==> config.mk <==
export PLATFORM = ihp-sg13g2
export DESIGN_NAME = mem_port_arbiter
export DESIGN_NICKNAME = d
export VERILOG_FILES = /design/src/rtl/mem_port_arbiter.sv
export SDC_FILE = /design/constraint.sdc
export NUM_CORES = 1
export LEC_CHECK = 0
export BUFFER_PORTS_ARGS = -buffer_cell sg13g2_buf_2
export CORE_UTILIZATION = 45
export DETAILED_ROUTE_END_ITERATION = 12
export PLACE_DENSITY = 0.75
export SYNTH_ARGS = -nofsm -noshare
export SYNTH_HDL_FRONTEND = slang
export SYNTH_SLANG_ARGS = --single-unit
==> constraint.sdc <==
create_clock -name clk -period 3.8 [get_ports clk]
set_clock_uncertainty 0.15 [all_clocks]
set_input_delay 0 -clock clk [delete_from_list [all_inputs] [get_ports clk]]
set_output_delay 0 -clock clk [all_outputs]
set_load 0.05 [all_outputs]
==> src/rtl/mem_port_arbiter.sv <==
// mem_port_arbiter: shares the single core memory port between instruction fetch
// and load/store. One transaction is in flight at a time. Ties are broken
// round-robin, and every transaction is bounded by a timeout so that a dead
// memory returns an error instead of hanging the core.
module mem_port_arbiter #(
    parameter int ADDR_WIDTH = 32,
    parameter int DATA_WIDTH = 32,
    parameter int TIMEOUT    = 255
) (
    input  logic                      clk,
    input  logic                      global_rst,
    input  logic                      if_req_valid,
    output logic                      if_req_ready,
    input  logic [ADDR_WIDTH-1:0]     if_addr,
    output logic                      if_resp_valid,
    output logic [DATA_WIDTH-1:0]     if_rdata,
    output logic                      if_err,
    input  logic                      ls_req_valid,
    output logic                      ls_req_ready,
    input  logic [ADDR_WIDTH-1:0]     ls_addr,
    input  logic                      ls_we,
    input  logic [DATA_WIDTH/8-1:0]   ls_wmask,
    input  logic [DATA_WIDTH-1:0]     ls_wdata,
    output logic                      ls_resp_valid,
    output logic [DATA_WIDTH-1:0]     ls_rdata,
    output logic                      ls_err,
    output logic                      mem_req_valid,
    input  logic                      mem_req_ready,
    output logic [ADDR_WIDTH-1:0]     mem_addr,
    output logic                      mem_we,
    output logic [DATA_WIDTH/8-1:0]   mem_wmask,
    output logic [DATA_WIDTH-1:0]     mem_wdata,
    input  logic                      mem_resp_valid,
    input  logic [DATA_WIDTH-1:0]     mem_rdata,
    input  logic                      mem_err
);

    // Counter is wide enough to reach TIMEOUT; one extra bit in the compare
    // keeps the incremented value from wrapping before it is tested.
    localparam int CW = (TIMEOUT < 2) ? 1 : $clog2(TIMEOUT + 1);
    localparam logic [CW:0] TIMEOUT_LIMIT = (CW + 1)'(TIMEOUT);

    typedef enum logic [1:0] {
        S_IDLE  = 2'd0,
        S_ISSUE = 2'd1,
        S_WAIT  = 2'd2,
        S_RESP  = 2'd3
    } state_t;

    typedef enum logic {
        OWN_IF = 1'b0,
        OWN_LS = 1'b1
    } owner_t;

    state_t                state;
    owner_t                owner;
    owner_t                last_grant;
    logic [CW-1:0]         count;
    logic [CW:0]           count_next;
    logic                  timeout_hit;
    logic                  grant_ls;
    logic                  idle_open;
    logic                  finish;
    logic [DATA_WIDTH-1:0] fin_rdata;
    logic                  fin_err;

    assign count_next  = {1'b0, count} + (CW + 1)'(1);
    assign timeout_hit = (TIMEOUT != 0) && (count_next == TIMEOUT_LIMIT);

    // Readies are held low while reset is asserted so every output reads 0.
    assign idle_open    = (state == S_IDLE) && !global_rst;
    assign ls_req_ready = idle_open && grant_ls;
    assign if_req_ready = idle_open && if_req_valid && !grant_ls;

    // Pick the requester to serve: a lone requester wins, a tie goes to whoever was not served last.
    always_comb begin
        grant_ls = 1'b0;
        if (ls_req_valid && if_req_valid) begin
            grant_ls = (last_grant == OWN_IF);
        end else begin
            grant_ls = ls_req_valid;
        end
    end

    // Decide whether the transaction ends this cycle; a real response beats a simultaneous timeout.
    always_comb begin
        finish    = 1'b0;
        fin_rdata = mem_rdata;
        fin_err   = mem_err;
        if (state == S_WAIT && mem_resp_valid) begin
            finish = 1'b1;
        end else if ((state == S_ISSUE || state == S_WAIT) && timeout_hit) begin
            finish    = 1'b1;
            fin_rdata = '0;
            fin_err   = 1'b1;
        end
    end

    // Transaction FSM with registered memory-side and response outputs.
    always_ff @(posedge clk or posedge global_rst) begin
        if (global_rst) begin
            state         <= S_IDLE;
            owner         <= OWN_IF;
            last_grant    <= OWN_IF;
            count         <= '0;
            mem_req_valid <= 1'b0;
            mem_addr      <= '0;
            mem_we        <= 1'b0;
            mem_wmask     <= '0;
            mem_wdata     <= '0;
            if_resp_valid <= 1'b0;
            if_rdata      <= '0;
            if_err        <= 1'b0;
            ls_resp_valid <= 1'b0;
            ls_rdata      <= '0;
            ls_err        <= 1'b0;
        end else begin
            if_resp_valid <= 1'b0;
            ls_resp_valid <= 1'b0;
            case (state)
                S_IDLE: begin
                    if (ls_req_ready) begin
                        state         <= S_ISSUE;
                        owner         <= OWN_LS;
                        last_grant    <= OWN_LS;
                        count         <= '0;
                        mem_req_valid <= 1'b1;
                        mem_addr      <= ls_addr;
                        mem_we        <= ls_we;
                        mem_wmask     <= ls_wmask;
                        mem_wdata     <= ls_wdata;
                    end else if (if_req_ready) begin
                        state         <= S_ISSUE;
                        owner         <= OWN_IF;
                        last_grant    <= OWN_IF;
                        count         <= '0;
                        mem_req_valid <= 1'b1;
                        mem_addr      <= if_addr;
                        mem_we        <= 1'b0;
                        mem_wmask     <= '0;
                        mem_wdata     <= '0;
                    end
                end
                S_ISSUE, S_WAIT: begin
                    count <= count_next[CW-1:0];
                    if (finish) begin
                        state         <= S_RESP;
                        mem_req_valid <= 1'b0;
                        if (owner == OWN_LS) begin
                            ls_resp_valid <= 1'b1;
                            ls_rdata      <= fin_rdata;
                            ls_err        <= fin_err;
                        end else begin
                            if_resp_valid <= 1'b1;
                            if_rdata      <= fin_rdata;
                            if_err        <= fin_err;
                        end
                    end else if (state == S_ISSUE && mem_req_ready) begin
                        state         <= S_WAIT;
                        mem_req_valid <= 1'b0;
                    end
                end
                S_RESP: begin
                    state <= S_IDLE;
                end
                default: begin
                    state <= S_IDLE;
                end
            endcase
        end
    end

endmodule

Yosys cells after proc, flatten, opt, wreduce, memory -nomap -nowiden

Index checks and enable logic that the tools add are counted.

Add/subtract/negate cells: 1
Equality and inequality tests: 6
Muxes and demuxes: 35
Bitwise operators: 1
Reductions and logical operators: 21

Operators by type and width:

| kind                                                                   | number |
|---|---|
| 32-bit 2-to-1 mux                                                      | 6 |
| 1-bit 2-to-1 mux                                                       | 18 |
| 8-bit 2-to-1 mux                                                       | 2 |
| 8-bit one-hot mux with 2 select lines                                  | 1 |
| 8-bit by 1-bit adder with 9-bit output (second input constant)         | 1 |
| 9-bit by 8-bit equality test with 1-bit output (second input constant) | 1 |
| 3-bit AND reduction                                                    | 3 |
| 1-bit logical AND                                                      | 8 |
| 2-bit 2-to-1 mux                                                       | 4 |
| 4-bit 2-to-1 mux                                                       | 2 |
| 3-bit != test (second input constant)                                  | 2 |
| 2-bit one-hot mux with 3 select lines                                  | 1 |
| 2-bit AND reduction                                                    | 3 |
| 2-bit equality test (second input constant)                            | 2 |
| 2-bit nonzero test                                                     | 2 |
| 2-bit by 1-bit equality test with 1-bit output (second input constant) | 1 |
| 1-bit zero test                                                        | 2 |
| 2-bit zero test                                                        | 1 |
| 1-bit one-hot mux with 2 select lines                                  | 1 |
| 2-bit OR reduction                                                     | 1 |
| 1-bit logical OR                                                       | 1 |
| 1-bit inverter                                                         | 1 |

Bits in registers: 149
Input port bits: 140
Output and inout bits: 140
Word-level logic and storage cells: 78

Logic depth before layout (Yosys ltp)

Gate-level depths: netlist of run 1.

Depth in word-level cells: 7
Gate-level depth with buffers: 8
Mapped depth without buffers: 5

Worst setup path after synthesis of run 1

No wires, ideal clock.

Path kind: input-to-reg
From: in global_rst
To: reg mem_req_valid
Library setup time: 0.128 ns
Arrival: 2.729 ns
Data required time: 3.522 ns
Setup slack: 0.792 ns
Stages on the path: 4
Path buffers: 0
Cells stage by stage: inv_1 a21o_1 nand4_1 o21ai_1

Cells in the longest elaborated chain, start to end: 6
Elaborated cells on any way between the ends: 9
Those cells by class: eq/ne: 1; mux: 2; reduce/logical: 6

Ends and longest elaborated chain:

| item                                 | line | text |
|---|---|---|
| from (decl)                          | 11   | `input logic global_rst,` |
| 1-bit zero test (no source line) (*) | n/a  |  |
| 1-bit logical AND (*)                | 71   | `assign idle_open = (state == S_IDLE) && !global_rst;` |
| 1-bit logical AND (2 in series)      | 73   | `assign if_req_ready = idle_open && if_req_valid && !grant_ls;` |
| 3-bit != test (no source line)       | n/a  |  |
| 3-bit AND reduction (no source line) | n/a  |  |
| to (signal assigned)                 | 106  | `mem_req_valid <= 1'b0;` |
| to (signal assigned)                 | 127  | `mem_req_valid <= 1'b1;` |
| to (signal assigned)                 | 137  | `mem_req_valid <= 1'b1;` |
| to (decl)                            | 27   | `output logic mem_req_valid,` |

Every way passes the cells marked *; elsewhere a longest branch is shown, timed or not.
A chain may end at the register's enable or synchronous reset.

Final worst setup path of run 1

From: reg state[0]
To: reg mem_wdata[7]

Cells in the longest elaborated chain, start to end: 6
Elaborated cells on any way between the ends: 8
Those cells by class: mux: 1; reduce/logical: 7

Ends and longest elaborated chain:

| item                                 | line    | text |
|---|---|---|
| from (decl)                          | 55      | `state_t state;` |
| from (signal assigned)               | 102     | `state <= S_IDLE;` |
| from (signal assigned)               | 123     | `state <= S_ISSUE;` |
| from (signal assigned)               | 133     | `state <= S_ISSUE;` |
| 2-bit zero test (*)                  | 71, 120 |  |
| 1-bit logical AND                    | 71      |  |
| 1-bit logical AND (2 in series)      | 73      |  |
| 2-bit nonzero test (no source line)  | n/a     |  |
| 2-bit AND reduction (no source line) | n/a     |  |
| to (signal assigned)                 | 131     | `mem_wdata <= ls_wdata;` |
| to (decl)                            | 32      | `output logic [DATA_WIDTH-1:0] mem_wdata,` |

Marks and branches as above.

==> run metrics, run 1 <==
outcome=finished, violations left; failing checks=fanout limit; CTS tree=done; CP max FO=8; Yosys Warn Count=1; worst r2r src=state[0]; FILL cells=1,052; clock sinks=149; GRT Util Overall=10.7%; Core Region=0.0259 mm2; Crit Path Class=reg -> reg; GPL Wtd Cong=0.575; Post-CTS Setup Inserts=0; Initial Utilization=46.5%; max-slew violations=0; diode count=0; Final period util=55.0%; via count=6,222; antenna violations before repair=0; tap cells=0; P&R area growth vs syn=53.8%; Synth Cell Area=0.0120 mm2; grt ovf=0; Min-Delay Startpoint=mem_rdata[7]; critical path arrival=2.18 ns; Clock Latency Late Sink=0.37 ns; average wire per standard cell=27.8 um; Syn Inst Count=637; H-tree depth=5; first-pass GRT wire length=48.0 mm; Avg Inst Size Synth=18.9 um2; clock network power share=22.9%; Seq cells post-synth=149; post-layout util=71.5%; First-pass DRT Iterations=4; total CTS buffers=49; Hold Path Class=in -> reg; Die Area=0.0394 mm2; final hold violation count=0; R2R Setup Slk=1.71 ns; fraction of layout cells with a size suffix above 1=28.9%; cell depth of the worst hold path=4; synthesized net count=777; Post-CTS Resized=0; # port buffers=279; crit path from=state[0]; Cell Int Power=5350 uW; Slew Limit Headroom=76.7%; vias per cell=5.40; Die X=199 um; min Tclk post-route=2.09 ns; ys flop type=dfrbpq_1; worst r2r dst=mem_wdata[7]; Worst Setup Start Kind=register; Comb power frac=35.1%; Placed Instances=939; Clock Path Buffers=3; final setup TNS=0 ns; clock slew at reported path FFs=0.02 ns; drc violations=0; Root Buffer=buf_8; worst reg2reg path depth=7; Worst setup EP type=register; hpwl dp=21.4 mm; max-fanout violation count=1; Layout Cells excl Fill=1,153; post-route ant nets=0; largest net degree at the start of global routing=17; hold buffers post-CTS=154; Critical Path RT=3.89 ns; Yosys cell types=30; sequential group share of total power=42.0%; DRT Wirelength=32.0 mm; row cnt=42; switching fraction of total power=31.8%; VDD IR max=8.18 mV; Leakage=0.659 uW; die height=199 um; Final Setup Violations=0; sw power=2490 uW; number of nets in the layout=1,284; sequential share of the synthesized area=60.6%; number of global-route vias before repair=6,532; maxcap violations=0; Slew @ Worst Pin=0.585 ns; IO Pins=280; RSZ-0062 raised after global routing=false; Hold Crit Endpoint=ls_rdata[7]; pwr dens=423 mW/mm2; fmax=478 MHz; DRT iter0 DRCs=358
-- worst max-delay path, cell delays in order, from the launching register on --
cell and delay, ns:
dfrbpq_1 0.24, nor3_2 0.20, nand2_1 0.23, buf_1 0.21, buf_1 0.19, buf_1 0.19
o21ai_1 0.15, dlygate4sd3_1 0.41
-- logic make-up after synthesis --
family                    count (synthesis)  share of synthesized area (%)
DFF                                     149                           60.6
AOI/OAI and AO/OA                       129                           10.1
and+or+nand+nor                         143                           9.31
xor gates and xnor gates                  3                          0.362
buffers and inverters                   147                           9.63
muxes                                    66                           9.94
-- placed cells by master (no fill, tap or decap), types with 4 or more instances in the layout --
cell             n
buf_2          279
dlygate4sd3_1  154
nand4_1          4
buf_16          16
a221oi_1         5
nand2_1        111
a21o_1           6
buf_1           60
inv_1          121
o21ai_1        111
dfrbpq_1       149
nand3_1          4
buf_8           33
mux2_1          66
a21oi_1          6
nor2_1           6
-- registers in the layout (all words and copies together), names as in the netlist, 2 cells and up --
register	count
state	2
count	8
mem_wdata	32
mem_addr	32
ls_rdata	32
if_rdata	32
mem_wmask	4
-- power by group through the flow --
stage	clock network, uW	logic [uW]	registers (uW)
6_report	1800	2750	3290
3_3_place_gp	0	2350	3270
3_5_place_dp	0	2380	3280
2_1_floorplan	0	719	4250
4_1_cts	1810	2710	3280
5_1_grt	1900	2900	3340
-- synth_stat cells, drive strengths merged (3+ instances only) --
cell / instances / share of area, %
dfrbpq: 149 / 61
nand2: 111 / 6.7
o21ai: 111 / 8.4
inv: 110 / 5.0
mux2: 66 / 9.9
buf: 37 / 4.7
nor2: 8 / 0.54
a21o: 6 / 0.63
a21oi: 6 / 0.45
a221oi: 5 / 0.60
nand3: 4 / 0.30
nand4: 4 / 0.36
nor2b: 4 / 0.33
and2: 3 / 0.23
nand2b: 3 / 0.23
-- area by class of cell --
class | instances | area [um2] | area share, %
Inverter | 110 | 599 | 3.23
Clock buffer | 49 | 1500 | 8.12
Sequential cell | 149 | 7300 | 39.4
Multi-Input combinational cell | 341 | 3580 | 19.3
Clock inverter | 11 | 59.9 | 0.323
Timing Repair Buffer | 493 | 5480 | 29.6
-- worst max-delay path by stage --
| stage | end | slack [ns] | cells after the start |
|---|---|---|---|
| after global routing | mem_wdata[7] | 1.57 | 7 |
| final | mem_wdata[7] | 1.71 | 7 |
| after floorplan | mem_req_valid | 0.79 | 4 |
| after CTS | mem_wdata[3] | 1.78 | 7 |
| after global placement | ls_rdata[0] | 1.95 | 6 |
| after detailed placement | if_rdata[30] | 1.85 | 5 |
-- routing by layer --
layer	global-route usage, %	vias up	wire, um
Metal1	-	3201	-
Metal2	27.5	2900	17700
Metal3	16.3	121	13700
Metal4	0.135	0	711
Metal5	0	-	0
-- per-stage QoR --
step	hold slack, ns	area (um2)	worst slack, ns	power, uW
floorplan	-0.0545	12000	0.792	4970
global placement	0.0201	14400	1.95	5630
detailed placement	0.0223	14400	1.85	5660
CTS	0.00421	18500	1.78	7790
global route	0.0137	18500	1.57	8140
finish	0.0301	18500	1.71	7840
(Power assumes the default switching activity.)
==> run 2, diff against run 1 <==
PLACE_DENSITY = 0.78   (was 0.75)
clock period = 1.9 ns   (was 3.8 ns; I/O delays follow)
==> run 2 against run 1 <==
The run still ends with fanout limit unresolved. Global-route usage up 0.52 points. Critical path type unchanged. Setup slack worse by 1.6 ns. Final area up 0.24%. Wire length up 5.0%. Critical endpoint is now mem_addr[10]. Power up 100%. Sequential share of layout area down 0.093 points. Count of clock-buffer cells in the layout unchanged. Register-to-register slack worse by 1.6 ns. Final cell count up 0.87%.
==> run metrics, run 2 (synthesis gave the netlist of run 1 again) <==
DRT iter0 DRCs=380 (+6.1%); Critical Path RT=1.99 ns (-1.90 ns); grt ovf=0 (unchanged); largest net degree at the start of global routing=17 (unchanged); Slew @ Worst Pin=0.238 ns (-0.347 ns); via count=6,478 (+4.1%); Leakage=0.667 uW (+1.1%); Initial Utilization=46.5% (unchanged); Worst setup EP type=register; number of global-route vias before repair=6,743 (+3.2%); P&R area growth vs syn=54.2%; H-tree depth=5 (unchanged); most frequent cells in the layout=buf_2, dfrbpq_1, dlygate4sd3_1; outcome=finished, violations left; commonest non-fill, non-tap cell in the layout=buf_2; failing checks=fanout limit; most frequent CP cell=buf_1; first-pass GRT wire length=49.9 mm (+3.9%); vias per cell=5.57 (+3.2%); Root Buffer=buf_8; drc violations=0 (unchanged); crit path cell chain=nor3_2 > buf_1 > nand2_1 > buf_1 > buf_1 > mux2_1 > dlygate4sd3_1; hpwl dp=22.1 mm (+3.3%); total chip power=15,700 uW (+100%); Die X=199 um (unchanged); Core Region=0.0259 mm2 (unchanged); average wire per standard cell=28.9 um (+4.1%); GPL Wtd Cong=0.588 (+2.2%); die height=199 um (unchanged); Slowest-stage cell, CP=dlygate4sd3_1; max-fanout violation count=1 (unchanged); Clock Latency Late Sink=0.36 ns (about the same); diode count=0 (unchanged); RSZ-0062 raised after global routing=false; max-slew violations=0 (unchanged); antenna violations before repair=0 (unchanged); VDD IR max=7.95 mV (-2.8%); CP peak stage delay=0.41 ns (about the same); pwr dens=846 mW/mm2 (+100%); final hold violation count=0 (unchanged); First-pass DRT Iterations=5 (+1); Die Area=0.0394 mm2 (unchanged); fraction of layout cells with a size suffix above 1=29.8% (+0.96 points); # port buffers=279 (unchanged); Metal3 global-route usage=16.5% (+0.25 points); clock slew at reported path FFs=0.03 ns (about the same); post-route ant nets=0 (unchanged); GR peak layer=Metal2; Final period util=95.5% (+40 points); Slew Limit Headroom=90.5% (+14 points); Crit Path Class=reg -> reg; CP max FO=7 (-1); GRT Util Overall=11.2% (+0.52 points); IO Pins=280 (unchanged); Hold Path Class=in -> reg; Final Setup Violations=0 (unchanged); final setup TNS=0 ns (unchanged); CTS tree=done; critical path arrival=1.90 ns (-0.28 ns); Post-CTS Setup Inserts=0 (unchanged); Worst Setup Start Kind=register; Metal4 usage in global routing=0.673% (+0.54 points); fmax=551 MHz (+15%); maxcap violations=0 (unchanged); tap cells=0 (unchanged); min Tclk post-route=1.81 ns (-0.277 ns); Clock Path Buffers=3 (unchanged); total CTS buffers=49 (unchanged); clock sinks=149 (unchanged); number of nets in the layout=1,294 (+0.78%); Metal2 usage=29.0% (+1.5 points); row cnt=42 (unchanged); DRT Wirelength=33.6 mm (+5.0%)
## run 2: layout make-up
class                      count  area, um2
clock buffer                  49       1500
clock inverter                11       59.9
fill                         994       7340
inverter                     110        601
multi-input combinational    341       3590
sequential                   149       7300
timing repair buffer         503       5520
## run 2: repair_timing
item / 4_1_cts / 5_1_grt
hold buffers: 145 / 0
setup endpoints to repair: 0 / 25
resized for setup: 0 / 5
endpoints found under the hold margin: 156 / 0
## run 2: power by group
part	switching (uW)	internal (uW)	total, uW
registers	514	6070	6580
logic	3420	2110	5530
clock network	1090	2510	3600
total	5020	10700	15700
## run 2: path summary, 6_finish.rpt
path	from	endpoint	slack [ns]	cells past startpoint
max	state[0]	mem_addr[10]	0.09	7
min	mem_rdata[23]	ls_rdata[23]	0.03	4
max reg2reg	state[0]	mem_addr[10]	0.09	7
min reg2reg	mem_wdata[5]	mem_wdata[5]	0.13	2
max in group asynchronous	global_rst	mem_addr[15]	0.80	6
min in group asynchronous	global_rst	count[1]	0.18	3
## run 2: layer usage
metal / up-vias / part of all wire (%) / routed length [um]
Metal1: 3208 / - / -
Metal2: 3044 / 54 / 18100
Metal3: 215 / 42 / 14000
Metal4: 11 / 4.6 / 1530
Metal5: - / 0.12 / 41
## run 2: critical path, delay by kind of cell (launching register included)
family	cells	cell delay, ns
buf+inv	4	0.89
flops	1	0.24
simple gates	2	0.24
mux	1	0.16
## run 2: through the flow
step / hold slack (ns) / setup slack, ns / std cells / area (um2) / util [%]
after floorplan: -0.0545 / 0.0692 / 637 / 12000 / -
after global placement: 0.0201 / 0.286 / 958 / 14600 / 56.5
after detailed placement: 0.0220 / 0.205 / 958 / 14600 / 56.5
after CTS: 0.00246 / 0.0694 / 1163 / 18600 / 71.6
after global routing: 0.00679 / 0.00710 / 1163 / 18600 / 71.7
final: 0.0270 / 0.0852 / 1163 / 18600 / 71.7
==> run 3, diff against run 2 <==
REMOVE_ABC_BUFFERS = 1   (was default)
==> run 3 against run 2 <==
Wire length rose by 12%. Core utilization grew 0.10 points. Critical endpoint is now mem_addr[21]. Fmax shrank 0.24%. Highest routed layer unchanged. Final cell count is 0.43% higher. Clock power increased by 1%. Setup slack got worse by 0.0045 ns. Sequential cell count stayed put. The flow still finishes with violations (fanout limit). Largest power group unchanged. Sequential power increased by 1%.
==> run metrics, run 3 (synthesis gave the netlist of run 1 again) <==
commonest non-fill, non-tap cell in the layout=buf_2; Critical Path RT=1.99 ns (about the same); Worst setup EP type=register; critical path arrival=1.91 ns (about the same); min Tclk post-route=1.82 ns (+0.00445 ns); drc violations=0 (unchanged); RSZ-0062 raised after global routing=false; diode count=0 (unchanged); pwr dens=858 mW/mm2 (+1.4%); Slew Limit Headroom=90.0% (-0.52 points); H-tree depth=5 (unchanged); Clock Latency Late Sink=0.36 ns (about the same); die height=199 um (unchanged); IO Pins=280 (unchanged); maxcap violations=0 (unchanged); antenna violations before repair=0 (unchanged); total CTS buffers=49 (unchanged); via count=6,726 (+3.8%); vias per cell=5.76 (+3.4%); highest metal used=Metal5; Multi-input gate area=0.00359 mm2 (unchanged); most frequent CP cell=mux2_1; post-route ant nets=0 (unchanged); row cnt=42 (unchanged); clock sinks=149 (unchanged); Worst Setup Start Kind=register; Final Setup Violations=0 (unchanged); # port buffers=279 (unchanged); number of nets in the layout=1,299 (+0.39%); GPL Wtd Cong=0.643 (+9.5%); Leakage=0.672 uW (+0.77%); pre-CTS setup slack=0.271 ns (+0.0667 ns); average wire per standard cell=32.3 um (+12%); outcome=finished, violations left; CP max FO=8 (+1); Slowest-stage cell, CP=dlygate4sd3_1; P&R area growth vs syn=54.4%; CP peak stage delay=0.41 ns (about the same); fraction of layout cells with a size suffix above 1=29.5% (-0.38 points); Post-CTS Setup Inserts=0 (unchanged); max-fanout violation count=1 (unchanged); Metal3 routed WL=17.3 mm (+24%); Root Buffer=buf_8; DRT iter0 DRCs=422 (+11%); largest net degree at the start of global routing=17 (unchanged); Initial Utilization=46.5% (unchanged); Die Area=0.0394 mm2 (unchanged); failing checks=fanout limit; Clock Path Buffers=3 (unchanged); hpwl dp=23.2 mm (+5.0%); largest delay contributor family on the critical path=buffers and inverters; Crit Path Class=reg -> reg; tap cells=0 (unchanged); clock slew at reported path FFs=0.03 ns (about the same); CTS tree=done; grt ovf=0 (unchanged); first-pass GRT wire length=55.5 mm (+11%); number of global-route vias before repair=7,000 (+3.8%); CP bufs+invs=2 (-2); VDD IR max=8.26 mV (+3.9%); FILL cells=949 (-4.5%); fmax=550 MHz (-0.24%); crit path cell chain=nor3_2 > nand2_2 > buf_1 > mux2_1 > mux2_1 > dlygate4sd3_1; Final period util=95.8% (+0.23 points); Hold Path Class=in -> reg; Core Region=0.0259 mm2 (unchanged); Final Hold Slack=0.0375 ns (+0.0105 ns); storage element area=0.00730 mm2 (unchanged); Die X=199 um (unchanged); First-pass DRT Iterations=5 (unchanged); GRT Util Overall=12.7% (+1.5 points); Slew @ Worst Pin=0.251 ns (+0.0130 ns); final hold violation count=0 (unchanged); DRT Wirelength=37.7 mm (+12%); most frequent cells in the layout=buf_2, dfrbpq_1, dlygate4sd3_1; Metal4 Routed Length=2.22 mm (+45%); Final Worst Setup Slack=0.0807 ns (-0.00445 ns); routed length on Metal2=18.1 mm (+0.14%); max-slew violations=0 (unchanged)
run 3: worst min-delay path: cells and delay by family:
kind            cells  cell delay [ns]
buf+inv             2             0.44
compound gates      1             0.04
simple gates        1             0.04
run 3: layout make-up:
class / instances / area share [%]
timing repair buffer: 508 / 29.8
sequential: 149 / 39.2
clock buffer: 49 / 8.09
inverter: 110 / 3.22
clock inverter: 11 / 0.322
multi-input combinational: 341 / 19.3
run 3: worst paths after layout:
kind,start,to,slack [ns],cells past startpoint
worst max register to register,state[1],mem_addr[21],0.08,6
min in group asynchronous,global_rst,state[1],0.24,3
max in group asynchronous,global_rst,mem_wdata[9],0.66,6
worst max-delay path,state[1],mem_addr[21],0.08,6
worst min-delay path,mem_rdata[6],ls_rdata[6],0.04,4
worst min register to register,mem_wdata[15],mem_wdata[15],0.14,2
run 3: through the flow:
stage	cells	util, %	area, um2	total power [uW]	setup TNS, ns
global route	1168	71.8	18600	16500	0
global placement	964	56.6	14700	11300	0
CTS	1168	71.8	18600	15600	0
finish	1168	71.8	18600	15900	0
floorplan	600	-	11500	9830	-196.97
detailed placement	964	56.6	14700	11400	0
run 3: what timing repair did:
action                                  in CTS  in global routing
hold buffers                               144                  0
endpoints found under the setup margin       0                 25
resized for setup                            0                  3
hold endpoints to repair                   153                  0
run 3: routing by layer:
layer | GRT usage (%) | vias to the layer above
Metal5 | 0 | -
Metal4 | 1.26 | 10
Metal3 | 20.2 | 310
Metal2 | 30.3 | 3185
Metal1 | - | 3221
run 3: report_power, final:
group          switching, uW  internal (uW)
sequential               591           6070
clock                   1140           2510
combinational           3540           2100
total                   5270          10700
